--- config.mk ---
export PLATFORM = ihp-sg13g2
export DESIGN_NAME = lsu_ctrl
export DESIGN_NICKNAME = d
export VERILOG_FILES = /design/src/rtl/lsu_ctrl.sv
export SDC_FILE = /design/constraint.sdc
export NUM_CORES = 1
export LEC_CHECK = 0
export CORE_MARGIN = 20
export CORE_UTILIZATION = 47
export DETAILED_ROUTE_END_ITERATION = 10
export DONT_BUFFER_PORTS = 1
export PLACE_DENSITY_LB_ADDON = 0.2
export SLEW_MARGIN = 30
export SYNTH_ARGS = -nofsm -noshare
export SYNTH_HDL_FRONTEND = slang
export SYNTH_SLANG_ARGS = --single-unit
--- constraint.sdc ---
create_clock -name i_clk -period 1.4 [get_ports i_clk]
set_clock_uncertainty 0.2 [all_clocks]
set_input_delay 0.07 -clock i_clk [delete_from_list [all_inputs] [get_ports i_clk]]
set_output_delay 0.07 -clock i_clk [all_outputs]
set_load 0.005 [all_outputs]
--- src/rtl/lsu_ctrl.sv ---
// lsu_ctrl: RV32I load/store controller between execute and a byte-enabled
// data memory (synchronous write, combinational read).
// Optional feature macro: LSU_MISALIGN_EN -- when defined, accesses crossing a
// 4-byte boundary are split into two word accesses; otherwise they are rejected.
module lsu_ctrl #(
  parameter int ADDR_WIDTH = 32,
  parameter int DATA_WIDTH = 32
) (
  input  logic                  i_clk,
  input  logic                  i_reset,
  input  logic                  i_req,
  input  logic                  i_we,
  input  logic [2:0]            i_funct3,
  input  logic [ADDR_WIDTH-1:0] i_addr,
  input  logic [DATA_WIDTH-1:0] i_wdata,
  output logic                  o_ready,
  output logic                  o_done,
  output logic                  o_err,
  output logic [DATA_WIDTH-1:0] o_ld_data,
  output logic [ADDR_WIDTH-1:0] o_mem_addr,
  output logic [DATA_WIDTH-1:0] o_mem_wdata,
  output logic                  o_mem_wren,
  output logic [3:0]            o_mem_wbe,
  input  logic [DATA_WIDTH-1:0] i_mem_rdata
);

  typedef enum logic [1:0] {
    IDLE,
    FIRST,
`ifdef LSU_MISALIGN_EN
    SECOND,
`endif
    RESP
  } state_t;

  state_t          state;
  logic [1:0]      off;
  logic [2:0]      f3;
  logic            ld_ok;
  logic            err;
  logic            mem_wren;
  logic [3:0]      mem_wbe;

`ifdef LSU_MISALIGN_EN
  logic            split;
  logic [31:0]     hi_addr;
  logic [3:0]      hi_wbe;
  logic [31:0]     hi_wdata;
  logic [31:0]     rd_lo;
`endif

  // Byte-lane mask of an access: size from funct3[1:0], shifted to its offset.
  function automatic logic [7:0] lane_mask(input logic [1:0] size_code, input logic [1:0] lane);
    logic [7:0] base;
    case (size_code)
      2'b00:   base = 8'h01;
      2'b01:   base = 8'h03;
      default: base = 8'h0F;
    endcase
    return base << lane;
  endfunction

  function automatic logic req_valid(input logic store, input logic [2:0] code);
    case (code)
      3'b000, 3'b001, 3'b010: return 1'b1;
      3'b100, 3'b101:         return !store;
      default:                return 1'b0;
    endcase
  endfunction

  // Right-align the addressed bytes of the two-word window and extend.
  function automatic logic [31:0] extend(input logic [63:0] raw, input logic [1:0] sel_off,
                                         input logic [2:0] code);
    logic [31:0] sh;
    sh = 32'(raw >> {sel_off, 3'b000});
    case (code)
      3'b000:  return {{24{sh[7]}}, sh[7:0]};
      3'b001:  return {{16{sh[15]}}, sh[15:0]};
      3'b100:  return {24'b0, sh[7:0]};
      3'b101:  return {16'b0, sh[15:0]};
      default: return sh;
    endcase
  endfunction

  logic [1:0]  in_off;
  logic [7:0]  in_mask;
  logic        in_cross;
  logic        in_skip;
  logic [31:0] in_base;
  logic [31:0] wd_lo;

  assign in_off   = i_addr[1:0];
  assign in_mask  = lane_mask(i_funct3[1:0], in_off);
  assign in_cross = |in_mask[7:4];
  assign in_base  = {i_addr[31:2], 2'b00};
  assign wd_lo    = i_wdata << {in_off, 3'b000};

`ifdef LSU_MISALIGN_EN
  logic [31:0] wd_hi;
  assign wd_hi   = 32'(({32'b0, i_wdata} << {in_off, 3'b000}) >> 32);
  assign in_skip = !req_valid(i_we, i_funct3);
`else
  assign in_skip = !req_valid(i_we, i_funct3) || in_cross;
`endif

  assign o_ready = (state == IDLE);

  // Reset suppresses an access in flight so an interrupted split store never
  // commits its second half on the edge that takes the FSM back to IDLE.
  assign o_mem_wren = mem_wren && !i_reset;
  assign o_mem_wbe  = i_reset ? '0 : mem_wbe;

  // Request sequencing: accept, drive up to two word accesses, then respond.
  always_ff @(posedge i_clk) begin
    if (i_reset) begin
      state       <= IDLE;
      off         <= '0;
      f3          <= '0;
      ld_ok       <= 1'b0;
      err         <= 1'b0;
      mem_wren    <= 1'b0;
      mem_wbe     <= '0;
      o_done      <= 1'b0;
      o_err       <= 1'b0;
      o_ld_data   <= '0;
      o_mem_addr  <= '0;
      o_mem_wdata <= '0;
`ifdef LSU_MISALIGN_EN
      split       <= 1'b0;
      hi_addr     <= '0;
      hi_wbe      <= '0;
      hi_wdata    <= '0;
      rd_lo       <= '0;
`endif
    end else begin
      case (state)
        IDLE: begin
          if (i_req) begin
            state <= FIRST;
            off   <= in_off;
            f3    <= i_funct3;
            ld_ok <= !i_we && !in_skip;
            err   <= in_skip;
            if (!in_skip) begin
              o_mem_addr  <= in_base;
              mem_wren    <= i_we;
              mem_wbe     <= i_we ? in_mask[3:0] : '0;
              o_mem_wdata <= i_we ? wd_lo : '0;
            end
`ifdef LSU_MISALIGN_EN
            split    <= in_cross && !in_skip;
            hi_addr  <= in_base + 32'd4;
            hi_wbe   <= i_we ? in_mask[7:4] : '0;
            hi_wdata <= i_we ? wd_hi : '0;
`endif
          end
        end
        FIRST: begin
`ifdef LSU_MISALIGN_EN
          if (split) begin
            state       <= SECOND;
            rd_lo       <= i_mem_rdata;
            o_mem_addr  <= hi_addr;
            mem_wbe     <= hi_wbe;
            mem_wren    <= (hi_wbe != '0);
            o_mem_wdata <= hi_wdata;
          end else
`endif
          begin
            state       <= RESP;
            o_done      <= 1'b1;
            o_err       <= err;
            o_mem_addr  <= '0;
            mem_wren    <= 1'b0;
            mem_wbe     <= '0;
            o_mem_wdata <= '0;
            if (ld_ok) o_ld_data <= extend({32'b0, i_mem_rdata}, off, f3);
          end
        end
`ifdef LSU_MISALIGN_EN
        SECOND: begin
          state       <= RESP;
          o_done      <= 1'b1;
          o_err       <= err;
          o_mem_addr  <= '0;
          mem_wren    <= 1'b0;
          mem_wbe     <= '0;
          o_mem_wdata <= '0;
          if (ld_ok) o_ld_data <= extend({i_mem_rdata, rd_lo}, off, f3);
        end
`endif
        RESP: begin
          state  <= IDLE;
          o_done <= 1'b0;
          o_err  <= 1'b0;
        end
        default: state <= IDLE;
      endcase
    end
  end

endmodule

# ---- Yosys cells after proc, flatten, opt, wreduce, memory -nomap -nowiden
# Index checks and enable logic that the tools add are counted.
dict set report classes {
  eq_ne 12
  shifts 3
  mux 22
  reduce_logical 19
}
# operator n
set ops {}
lappend ops {{32-bit two-way mux} 5}
lappend ops {{32-bit case mux with 2 select lines} 2}
lappend ops {{32-bit case mux with 4 select lines} 1}
lappend ops {{32-bit by 5-bit left shift with 32-bit output} 1}
lappend ops {{32-bit by 5-bit right shift with 32-bit output} 1}
lappend ops {{4-bit two-way mux} 4}
lappend ops {{4-bit case mux with 2 select lines} 2}
lappend ops {{3-bit equality test, second input constant} 4}
lappend ops {{1-bit case mux with 2 select lines} 4}
lappend ops {{8-bit by 2-bit left shift with 8-bit output} 1}
lappend ops {{3-bit by 1-bit equality test with 1-bit output, second input constant} 2}
lappend ops {{3-bit zero test} 2}
lappend ops {{2-bit by 1-bit equality test with 1-bit output, second input constant} 2}
lappend ops {{1-bit zero test} 4}
lappend ops {{2-bit zero test} 2}
lappend ops {{2-bit != test, second input constant} 2}
lappend ops {{2-bit case mux with 2 select lines} 1}
lappend ops {{2-bit AND reduction} 2}
lappend ops {{2-bit nonzero test} 2}
lappend ops {{4-bit OR reduction} 1}
lappend ops {{3-bit by 2-bit equality test with 1-bit output, second input constant} 1}
lappend ops {{3-bit AND reduction} 1}
lappend ops {{3-bit OR reduction} 1}
lappend ops {{2-bit equality test, second input constant} 1}
lappend ops {{other kinds (5)} 7}
dict set report word_totals {
  reg_bits 112
  inputBits 103
  out_inout_bits 104
  word_cells 68
}

# ---- Longest topological paths before layout
# Gate-level depths: netlist (run 1).
dict set report logic_depth {
  ltp_word 8
  mapped_depth 8
  depth_no_buf 4
}

# ---- Least setup slack after synthesis (run 1)
# No wires, ideal clock.
dict set report synth_path {
  path_kind {reg-to-reg}
  startpoint {register off[0]}
  endpoint {register o_ld_data[20]}
  setup_time_ns 0.138
  arrival_ns 0.907
  required_ns 1.062
  setup_slack_ns 0.155
  path_stages_with_launch 8
  n_path_buf 3
  synth_period_minus_slack_ns 1.245
  path_cell_list {dfrbpq_1 > buf_8 > xor2_1 > a221oi_1 > or4_1 > buf_4 > buf_4 > a221oi_1}
}
dict set report synth_between {
  elab_chain_cells 2
}
# element line_no
set synth_rtl {}
lappend synth_rtl {{start: declaration} 37} ;# logic [1:0] off;
lappend synth_rtl {{start signal: assignment} 140} ;# off <= in_off;
lappend synth_rtl {{32-bit by 5-bit right shift with 32-bit output} 75} ;# sh = 32'(raw >> {sel_off, 3'b000});
lappend synth_rtl {{32-bit case mux with 4 select lines} 76} ;# case (code)
lappend synth_rtl {{end signal: assignment} 177} ;# if (ld_ok) o_ld_data <= extend({32'b0, i_mem_rdata}, off, f3);
lappend synth_rtl {{end: declaration} 19} ;# output logic [DATA_WIDTH-1:0] o_ld_data,
# Every way passes these cells.
# A chain may end at the register's enable or synchronous reset.

# ---- Final worst setup path (run 1)
dict set report layout_path {
  startpoint {input port i_funct3[0]}
  endpoint {register o_mem_wdata[8]}
}
dict set report layout_between {
  elab_chain_cells 7
  word_cells_on_any_way 17
  classes_between {6 x eq/ne; 1 x shift; 2 x mux; 8 x reduce/logical}
}
# element line_no
set layout_rtl {}
lappend layout_rtl {{start: declaration} 13} ;# input logic [2:0] i_funct3,
lappend layout_rtl {{2-bit by 1-bit equality test with 1-bit output (tied with other cells)} 55} ;# case (size_code)
lappend layout_rtl {{4-bit case mux with 2 select lines (tied with other cells)} 55}
lappend layout_rtl {{8-bit by 2-bit left shift with 8-bit output / 1-bit case mux with 2 select lines (equally long branches)} {60, 64}}
lappend layout_rtl {{4-bit OR reduction / 1-bit zero test (equally long branches)} {94, 103}}
lappend layout_rtl {{1-bit logical OR *} 103} ;# assign in_skip = !req_valid(i_we, i_funct3) || in_cross;
lappend layout_rtl {{2-bit != test (no source line) *} n/a}
lappend layout_rtl {{3-bit AND reduction (no source line) *} n/a}
lappend layout_rtl {{end signal: assignment} 148} ;# o_mem_wdata <= i_we ? wd_lo : '0;
lappend layout_rtl {{end: declaration} 21} ;# output logic [DATA_WIDTH-1:0] o_mem_wdata,
# Mark *: on every way between the ends. The rest lies on a longest branch, timed or not.

==> results of run 1 <==
## where the power goes
part	switching [uW]	internal [uW]	total (uW)
logic	420	510	930
registers	67.7	4390	4460
clock network	883	1720	2600
## final cells by class
class | count | area (sq um) | share of cell area
sequential | 110 | 5394 | 0.3567
multi-input combinational | 426 | 4629 | 0.3061
timing repair buffer | 235 | 3368 | 0.2227
tie | 112 | 812.9 | 0.05376
clock buffer | 17 | 749.3 | 0.04956
inverter | 29 | 157.9 | 0.01044
clock inverter | 2 | 10.89 | 0.0007199
## flip-flops by register name (all words and copies together) (netlist names)
signal	cells
err	1
f3	3
ld_ok	1
mem_wbe	4
mem_wren	1
o_done	1
o_err	1
o_ld_data	32
o_mem_addr	30
o_mem_wdata	32
off	2
state	2
## routing by layer
metal | global-route usage | up-vias | part of all wire
Metal5 | 0 | - | 0
Metal4 | 0.003023 | 0 | 0.068
Metal3 | 0.1453 | 256 | 0.40
Metal2 | 0.2559 | 2740 | 0.53
Metal1 | - | 2846 | -
## metrics by stage
step	std cells	cell area [sq um]	util
after floorplan	747	11790	-
after global placement	763	11770	0.5229
after detailed placement	763	11770	0.5229
after CTS	858	13780	0.6124
after global routing	931	15120	0.6720
final	931	15120	0.6720
## cell usage after synthesis (16+ instances only)
master / count / area share
dfrbpq_1: 110 / 0.49
a221oi_1: 42 / 0.055
or2_1: 16 / 0.013
nand3_1: 22 / 0.018
buf_2: 31 / 0.026
buf_1: 20 / 0.013
nand2_1: 68 / 0.045
nand4_1: 39 / 0.039
o21ai_1: 42 / 0.035
nor2b_1: 20 / 0.017
mux2_1: 55 / 0.091
a22oi_1: 23 / 0.023
nor2_1: 21 / 0.014
inv_1: 29 / 0.014
a21oi_1: 35 / 0.029
## worst register-to-register path, stage delays in order (launching register included)
cell	delay, ns
dfrbpq_2	0.21
xor2_1	0.14
a221oi_1	0.11
or4_1	0.30
buf_8	0.12
a221oi_1	0.14
## final timing paths
path | from | to | slack, ns | cells after the start
min reg2reg | o_mem_addr[9]$_SDFFE_PP0P_ | o_mem_addr[9]$_SDFFE_PP0P_ | 0.11 | 2
min | i_addr[0] | o_mem_wdata[24]$_SDFFE_PP0P_ | -0.06 | 3
max | i_funct3[0] | o_mem_wdata[8]$_SDFFE_PP0P_ | -0.02 | 8
max reg2reg | off[0]$_SDFFE_PP0P_ | o_ld_data[27]$_SDFFE_PP0P_ | 0.02 | 5
## kinds of logic after synthesis
group,after synthesis,synth area share
other,2,0.001320
flip-flops,110,0.4902
AO/OA/AOI/OAI,148,0.1490
XOR/XNOR,1,0.001320
multiplexers,55,0.09078
AND/OR/NAND/NOR,222,0.1789
buffers and inverters,99,0.08847
## repair_timing
action | in CTS | in global routing
hold buffers | 75 | 69
resized for setup | 7 | 27
setup buffers | 1 | 5
setup endpoints to repair | 37 | 78
pin swaps | 2 | 8
hold endpoints to repair | 110 | 66
==> flow_summary.toml, run 1 <==
[clock_tree]
clock_latency_ns = 0.30
cts_tree = "done"
h-tree-depth = 4
clock_path_buffers = 2
cts_buffers = 17
cts.sinks = 110
clkSlewWorstSetupHoldPaths_ns = 0.03
cts_root_buf = "buf_8"

[cells_and_area]
nets = 1034
layout_common_cells = "dlygate4sd3_1, tiehi, dfrbpq_1"
diodes = 0
final_common_cell = "dlygate4sd3_1"
n_fill_cell = 1039
area_growth_pct = 37.55
drive_gt1_frac = 0.07519

[synthesis]
synth-main-ff-cell = "dfrbpq_1"
synth.cell_area_sq_um = 10990
synthCells = 637
syn_area_per_cell_sq_um = 17.26
ys_types = 34
synth-seq-cells = 110
yosysSeqAreaShare = 0.4902
yosys_warnings = 1

[drt]
num_vias = 5842
wl_metal4_um = 2120
wire_per_inst_um = 33.61
detail-route-antenna-nets = 0
metal3_length_um = 12520
viasPerCell = 6.275
drc_errors = 0
wl_metal2_um = 16650
dr.pass1.iters = 4
drt_iter0_markers = 453
finalWirelength_um = 31290

[placed_design]
dp_hpwl_um = 21280
io_buffers = 0
pre_cts_ws_ns = -0.03404
routabilityCongestion = 0.6286

[setup_path]
start_kind = "input pin"
cp_slowest_stage_delay_ns = 0.41
path_buf_inv = 4
end_kind = "flop"
crit_family = "buffers and inverters"
critical_path_class = "input pin to flop"
crit_chain = "dlygate4sd3_1, a21o_1, a221oi_1, buf_4, and2_1, buf_1, buf_8, o21ai_1"
critPathRequiredTime_ns = 1.37
cp_max_fo = 8
slowest_stage = "dlygate4sd3_1"
arrival_ns = 1.38

[global_route]
grt_first_pass_wirelength_um = 40320
grt_use_total = 0.09782
antenna_found_initial = 0
grt_pass1_vias = 5274
grt_max_degree = 78
gr-total-overflow = 0

[die]
die_h_um = 192.9
core_area_sq_um = 22500
io-pin-count = 207
die-area_sq_um = 37230
initial_core_util = 0.4886
tapCellCount = 0
rows = 39
die_w_um = 192.9

[timing]
rsz0062_at_grt = "true"
maxSlewViolCount = 0
drv_fanout = 2
fmax_ghz = 0.7063
whs_ns = -0.06238
setup_tns_ns = -0.03667
finalWorstSetupSlack_ns = -0.01585
max_slew.worst_pin.slew_ns = 0.2113
setup_violations = 4
period_needed_ns = 1.416
max-slew-margin-rel = 0.9157
finalHoldViolCount = 9
finalCritPeriodShare = 1.011

[pwr]
p_per_area_nw_per_um2 = 528.4
ir_drop_v = 0.005298
p_leak_uw = 0.5881
p_total_uw = 7990

[outcome]
outcome = "complete, but fails checks"
violations = "negative hold slack, max-fanout violations, negative setup slack"

[run]
maxCapViolCount = 0

[min_path]
holdCritPathClass = "input pin to flop"
Note: power is estimated with default switching activity, not from simulation.
==> inputs of run 2 (changes only) <==
--- a/config.mk
+++ b/config.mk
@@ -9,8 +9,8 @@
 export CORE_UTILIZATION = 47
 export DETAILED_ROUTE_END_ITERATION = 10
 export DONT_BUFFER_PORTS = 1
-export PLACE_DENSITY_LB_ADDON = 0.2
-export SLEW_MARGIN = 30
+export PLACE_DENSITY = 0.65
+export SLEW_MARGIN = 40
 export SYNTH_ARGS = -nofsm -noshare
 export SYNTH_HDL_FRONTEND = slang
 export SYNTH_SLANG_ARGS = --single-unit
==> run 2 against run 1 <==
First-iteration DRC count shrank 4.2%. Critical path type unchanged. Routed wire length shrank 1.2%. The run still ends with negative hold slack, max-fanout violations, negative setup slack unresolved. Maximum frequency down 1.1%. Global-route usage fell by 0.24 points. Sequential share of layout area rose by 0.36 points. Flip-flop and latch count unchanged. Combinational power fell by 2.5%.
==> flow_summary.toml, run 2 (synthesized netlist as in run 1, its figures left out) <==
[outcome]
outcome = "complete, but fails checks"
violations = "negative hold slack, max-fanout violations, negative setup slack"

[die]
core_area_sq_um = 22500
tapCellCount = 0
initial_core_util = 0.4886
die_h_um = 192.9
die-area_sq_um = 37230
rows = 39
io-pin-count = 207
die_w_um = 192.9

[setup_path]
cp_num_cells = 7
critPathRequiredTime_ns = 1.36
critical_path_class = "input pin to flop"
r2r_end = "o_mem_wdata[9]$_SDFFE_PP0P_"
r2r-start = "state[1]$_SDFFE_PP0P_"
cp_max_fo = 8
end_kind = "flop"
slowest_stage = "dlygate4sd3_1"
startpoint = "i_funct3[1]"
reg2reg_depth = 6
start_kind = "input pin"
crit_family = "buffers and inverters"
arrival_ns = 1.39
path_buf_inv = 3
regToRegSetupSlack_ns = 0.03
crit_chain = "dlygate4sd3_1, a21o_1, a221oi_1, buf_2, and2_1, buf_1, o21ai_1"
cp_slowest_stage_delay_ns = 0.42
critical_path.endpoint = "o_mem_wdata[9]$_SDFFE_PP0P_"

[timing]
finalCritPeriodShare = 1.022
finalHoldViolCount = 4
max_slew.worst_pin.slew_ns = 0.2673
fmax_ghz = 0.6987
whs_ns = -0.04950
drv_fanout = 2
max-slew-margin-rel = 0.8934
finalWorstSetupSlack_ns = -0.03125
setup_violations = 2
maxSlewViolCount = 0
setup_tns_ns = -0.03816
rsz0062_at_grt = "true"
period_needed_ns = 1.431

[drt]
drc_errors = 0
wire_per_inst_um = 33.60
finalWirelength_um = 30910
drt_iter0_markers = 434
detail-route-antenna-nets = 0
viasPerCell = 6.510
dr.pass1.iters = 5
num_vias = 5989

[clock_tree]
h-tree-depth = 4
clkSlewWorstSetupHoldPaths_ns = 0.03
cts.sinks = 110
clock_latency_ns = 0.30
clock_path_buffers = 2
cts_buffers = 17
cts_tree = "done"
cts_root_buf = "buf_8"

[cells_and_area]
largestRegisters = "o_ld_data (32), o_mem_wdata (32), o_mem_addr (30)"
n_fill_cell = 1026
final_common_cell = "dlygate4sd3_1"
final_cells = 920
diodes = 0
area_growth_pct = 36.08
drive_gt1_frac = 0.06957
regArea_sq_um = 5391
layout_common_cells = "dlygate4sd3_1, tiehi, dfrbpq_1"
multiInputGateArea_sq_um = 4634
nets = 1023

[placed_design]
routabilityCongestion = 0.6382
placedCellCount = 759
io_buffers = 0
dp_hpwl_um = 20740

[global_route]
grt_pass1_vias = 5379
grt_first_pass_wirelength_um = 39360
grt_use_total = 0.09541
antenna_found_initial = 0
grt_max_degree = 78
gr-total-overflow = 0

[run]
maxCapViolCount = 0

[pwr]
p_leak_uw = 0.5964
p_per_area_nw_per_um2 = 532.7
ir_drop_v = 0.007160

[min_path]
holdCritPathClass = "input pin to flop"
==> run 2: changes by cell type in the layout (fill, tap and decap cells not counted) <==
cell,change
buf_1,-3
dlygate4sd3_1,-3
buf_2,-2
buf_4,-2
dfrbpq_1,+2
dfrbpq_2,-2
buf_16,-1
nand2_1,+1
nand2_2,-1
nand2b_1,-1
nand2b_2,+1
nor2b_1,-1
nor2b_2,+1
==> run 2: cell type report <==
class,instances,share of cell area
Timing Repair Buffer,224,0.2142
Tie cell,112,0.05434
Multi-Input combinational cell,426,0.3098
Sequential cell,110,0.3603
Clock inverter,2,0.0007277
Inverter,29,0.01055
Clock buffer,17,0.05009
==> run 2: report_power, final <==
part,internal [uW],switching [uW]
clock,1710,887
combinational,488,419
sequential,4390,66.8
total,6600,1370
==> run 2: tightest hold or removal path, cell delays in order <==
cell      delay, ns
mux2_1         0.12
a22oi_1        0.10
a221oi_1       0.11
==> run 2: how the worst min path moves through the flow <==
stage / cells after the start / startpoint / end
after floorplan: 2 / i_addr[10] / o_mem_addr[10]$_SDFFE_PP0P_
after global placement: 1 / i_reset / o_mem_wdata[20]$_SDFFE_PP0P_
after detailed placement: 1 / i_reset / o_mem_wdata[24]$_SDFFE_PP0P_
after CTS: 1 / i_reset / o_mem_wdata[20]$_SDFFE_PP0P_
after global routing: 3 / i_addr[0] / o_mem_wdata[28]$_SDFFE_PP0P_
final: 3 / i_addr[0] / o_mem_wdata[28]$_SDFFE_PP0P_
==> run 2: repair_timing <==
action / 4_1_cts / 5_1_grt
resized for setup: 2 / 15
setup buffers: 0 / 2
hold buffers: 72 / 68
hold endpoints to repair: 110 / 91
pin swaps: 0 / 2
endpoints found under the setup margin: 15 / 45
==> run 2: per-layer routing <==
metal   wire length, um  up-vias  share of wire  GRT usage
Metal5               37        -         0.0012          0
Metal4             2291        6          0.074   0.002419
Metal3            12780      316           0.41     0.1483
Metal2            15800     2840           0.51     0.2416
Metal1                -     2827              -          -
==> run 2: through the flow <==
stage | power (uW) | worst slack [ns] | instance area [sq um] | utilization
2_1_floorplan | 4949 | 0.1550 | 11790 | -
3_3_place_gp | 5038 | 0.04285 | 11810 | 0.5248
3_5_place_dp | 5050 | -0.04476 | 11810 | 0.5248
4_1_cts | 7789 | 0.006553 | 13750 | 0.6110
5_1_grt | 8201 | -0.07671 | 14960 | 0.6648
6_report | 7969 | -0.03125 | 14960 | 0.6648
==> inputs of run 3 (changes only) <==
--- a/config.mk
+++ b/config.mk
@@ -5,6 +5,7 @@
 export SDC_FILE = /design/constraint.sdc
 export NUM_CORES = 1
 export LEC_CHECK = 0
+export ABC_AREA = 1
 export CORE_MARGIN = 20
 export CORE_UTILIZATION = 47
 export DETAILED_ROUTE_END_ITERATION = 10
==> run 3 against run 2 <==
Core utilization fell by 1.2 points. First-iteration DRC count rose by 0.69%. Critical endpoint is now o_mem_wdata[28]$_SDFFE_PP0P_. Worst hold slack got worse by 0.23 ns. Via count up 4.7%. Critical path depth is 2 higher. Routed wire length decreased by 2.7%. Clock power is essentially flat. Clock-buffer cell count stayed put. Critical path type unchanged. The run ends with negative hold slack, max-fanout violations unresolved.
==> flow_summary.toml, run 3 <==
[timing]
maxSlewViolCount = 0
period_needed_ns = 1.347
finalCritPeriodShare = 0.9618
finalHoldViolCount = 14
drv_fanout = 1
max_slew.worst_pin.slew_ns = 0.2221
fmax_ghz = 0.7427
max-slew-margin-rel = 0.9114
whs_ns = -0.2767
finalWorstSetupSlack_ns = 0.05349
setup_violations = 0

[clock_tree]
cts_root_buf = "buf_8"
cts_tree = "done"
cts_hold_buf = 121
clkSlewWorstSetupHoldPaths_ns = 0.03
clock_latency_ns = 0.30
cts.sinks = 110
cts_buffers = 17
clock_path_buffers = 2
h-tree-depth = 4

[cells_and_area]
diodes = 0
n_fill_cell = 1174
final_cells = 1100
layout_common_cells = "nand2_1, dlygate4sd3_1, tiehi"
largestRegisters = "o_ld_data (32), o_mem_wdata (32), o_mem_addr (30)"
nets = 1203
final_common_cell = "nand2_1"
area_growth_pct = 35.07
drive_gt1_frac = 0.1018

[drt]
num_vias = 6273
dr.pass1.iters = 4
finalWirelength_um = 30080
detail-route-antenna-nets = 0
wire_per_inst_um = 27.35
drc_errors = 0
drt_iter0_markers = 437
viasPerCell = 5.703

[synthesis]
synth.area.top_cells = "dfrbpq_1, nand2_1, a21oi_1, nor2_1, o21ai_1"
synthCells = 806
yosysSeqAreaShare = 0.4757
synth-main-ff-cell = "dfrbpq_1"
ys_top_cells_by_count = "nand2_1, dfrbpq_1, a21oi_1"
syn_area_per_cell_sq_um = 14.06
synth.top_cell.area_share = 0.4757
yosysTopAreaCell = "dfrbpq_1"
synth.cell_area_sq_um = 11330
ys_types = 24
yosys_warnings = 1
yosysMostFrequentCell = "nand2_1"
synth-seq-cells = 110

[die]
tapCellCount = 0
die_h_um = 195.3
die-area_sq_um = 38120
die_w_um = 195.3
rows = 40
initial_core_util = 0.4833
core_area_sq_um = 23440
io-pin-count = 207

[global_route]
grt_use_total = 0.1028
grt_first_pass_wirelength_um = 44520
grt.metal2_usage = 0.2792
grt_max_degree = 42
busiest_layer = "Metal2"
use_metal4 = 0.004290
gr-total-overflow = 0
grt_pass1_vias = 6125
antenna_found_initial = 0
grt_use_metal3 = 0.1437

[outcome]
outcome = "complete, but fails checks"
violations = "negative hold slack, max-fanout violations"

[setup_path]
cp_max_fo = 2
start_kind = "input pin"
end_kind = "flop"
arrival_ns = 1.32
critical_path_class = "input pin to flop"
critPathRequiredTime_ns = 1.38

[run]
maxCapViolCount = 0

[placed_design]
io_buffers = 0
placedCellCount = 948
routabilityCongestion = 0.6121
pre_cts_ws_ns = -0.01874
dp_hpwl_um = 22090

[min_path]
holdCritPathClass = "input pin to flop"

[pwr]
p_per_area_nw_per_um2 = 533.5
p_leak_uw = 0.6207
ir_drop_v = 0.01439
==> run 3: cell count changes after synthesis, sizes merged, moves of 42 or more <==
cell,previous run,this run
a221oi,42,0
nor2,23,121
nand2,68,151
a21oi,36,109
mux2,55,0
==> run 3: repair_timing <==
action	CTS	global route
pin swaps	2	2
endpoints found under the setup margin	18	70
hold endpoints to repair	110	13
setup buffers	2	6
resized for setup	4	35
cloned	0	0
==> run 3: routing by layer <==
metal | routed length, um | vias up
Metal5 | 0 | -
Metal4 | 1601 | 0
Metal3 | 11950 | 244
Metal2 | 16540 | 2852
Metal1 | - | 3177
==> run 3: worst paths after layout <==
check                           slack, ns  depth (start not counted)                            to                         from
worst min register to register       0.11                          2   o_mem_addr[26]$_SDFFE_PP0P_  o_mem_addr[26]$_SDFFE_PP0P_
worst max register to register       0.06                         10  o_mem_wdata[31]$_SDFFE_PP0P_        state[1]$_SDFFE_PP0P_
worst min-delay path                -0.28                          2           off[0]$_SDFFE_PP0P_                    i_addr[0]
worst max-delay path                 0.05                          9  o_mem_wdata[28]$_SDFFE_PP0P_                   i_wdata[4]
==> run 3: through the flow <==
stage                     power (uW)  utilization  TNS (ns)  cell area [sq um]
after floorplan                 5106            -         0              12130
after detailed placement        5272       0.5246  -0.04134              12300
after global routing            8453       0.6528  -0.02459              15300
after CTS                       8156       0.6427         0              15070
final                           8164       0.6528         0              15300
after global placement          5250       0.5246         0              12300
==> run 3: worst max-delay path, stage by stage <==
cell           delay [ns]
dlygate4sd3_1        0.38
inv_1                0.06
a21oi_1              0.08
dlygate4sd3_1        0.40
nor2b_1              0.11
nor2_1               0.07
nand2_1              0.05
nand2_1              0.05
nor2_1               0.06
==> run 3: cell families after synthesis <==
group / count (synthesis) / share of synthesized area
simple gates: 385 / 0.2809
compound gates: 195 / 0.1571
buf+inv: 114 / 0.08504
flops: 110 / 0.4757
other cells: 2 / 0.001281
==> run 3: final cells by class <==
cell class / count / area (sq um) / area share
inverter: 55 / 319.3 / 0.02087
timing repair buffer: 224 / 2997 / 0.1959
clock inverter: 2 / 10.89 / 0.0007114
multi-input combinational: 580 / 5017 / 0.3278
clock buffer: 17 / 749.3 / 0.04897
sequential: 110 / 5396 / 0.3526
tie: 112 / 812.9 / 0.05312
==> run 3: power by group <==
part	internal, uW	switching [uW]
clock	1710	896
sequential	4460	89.7
combinational	489	517
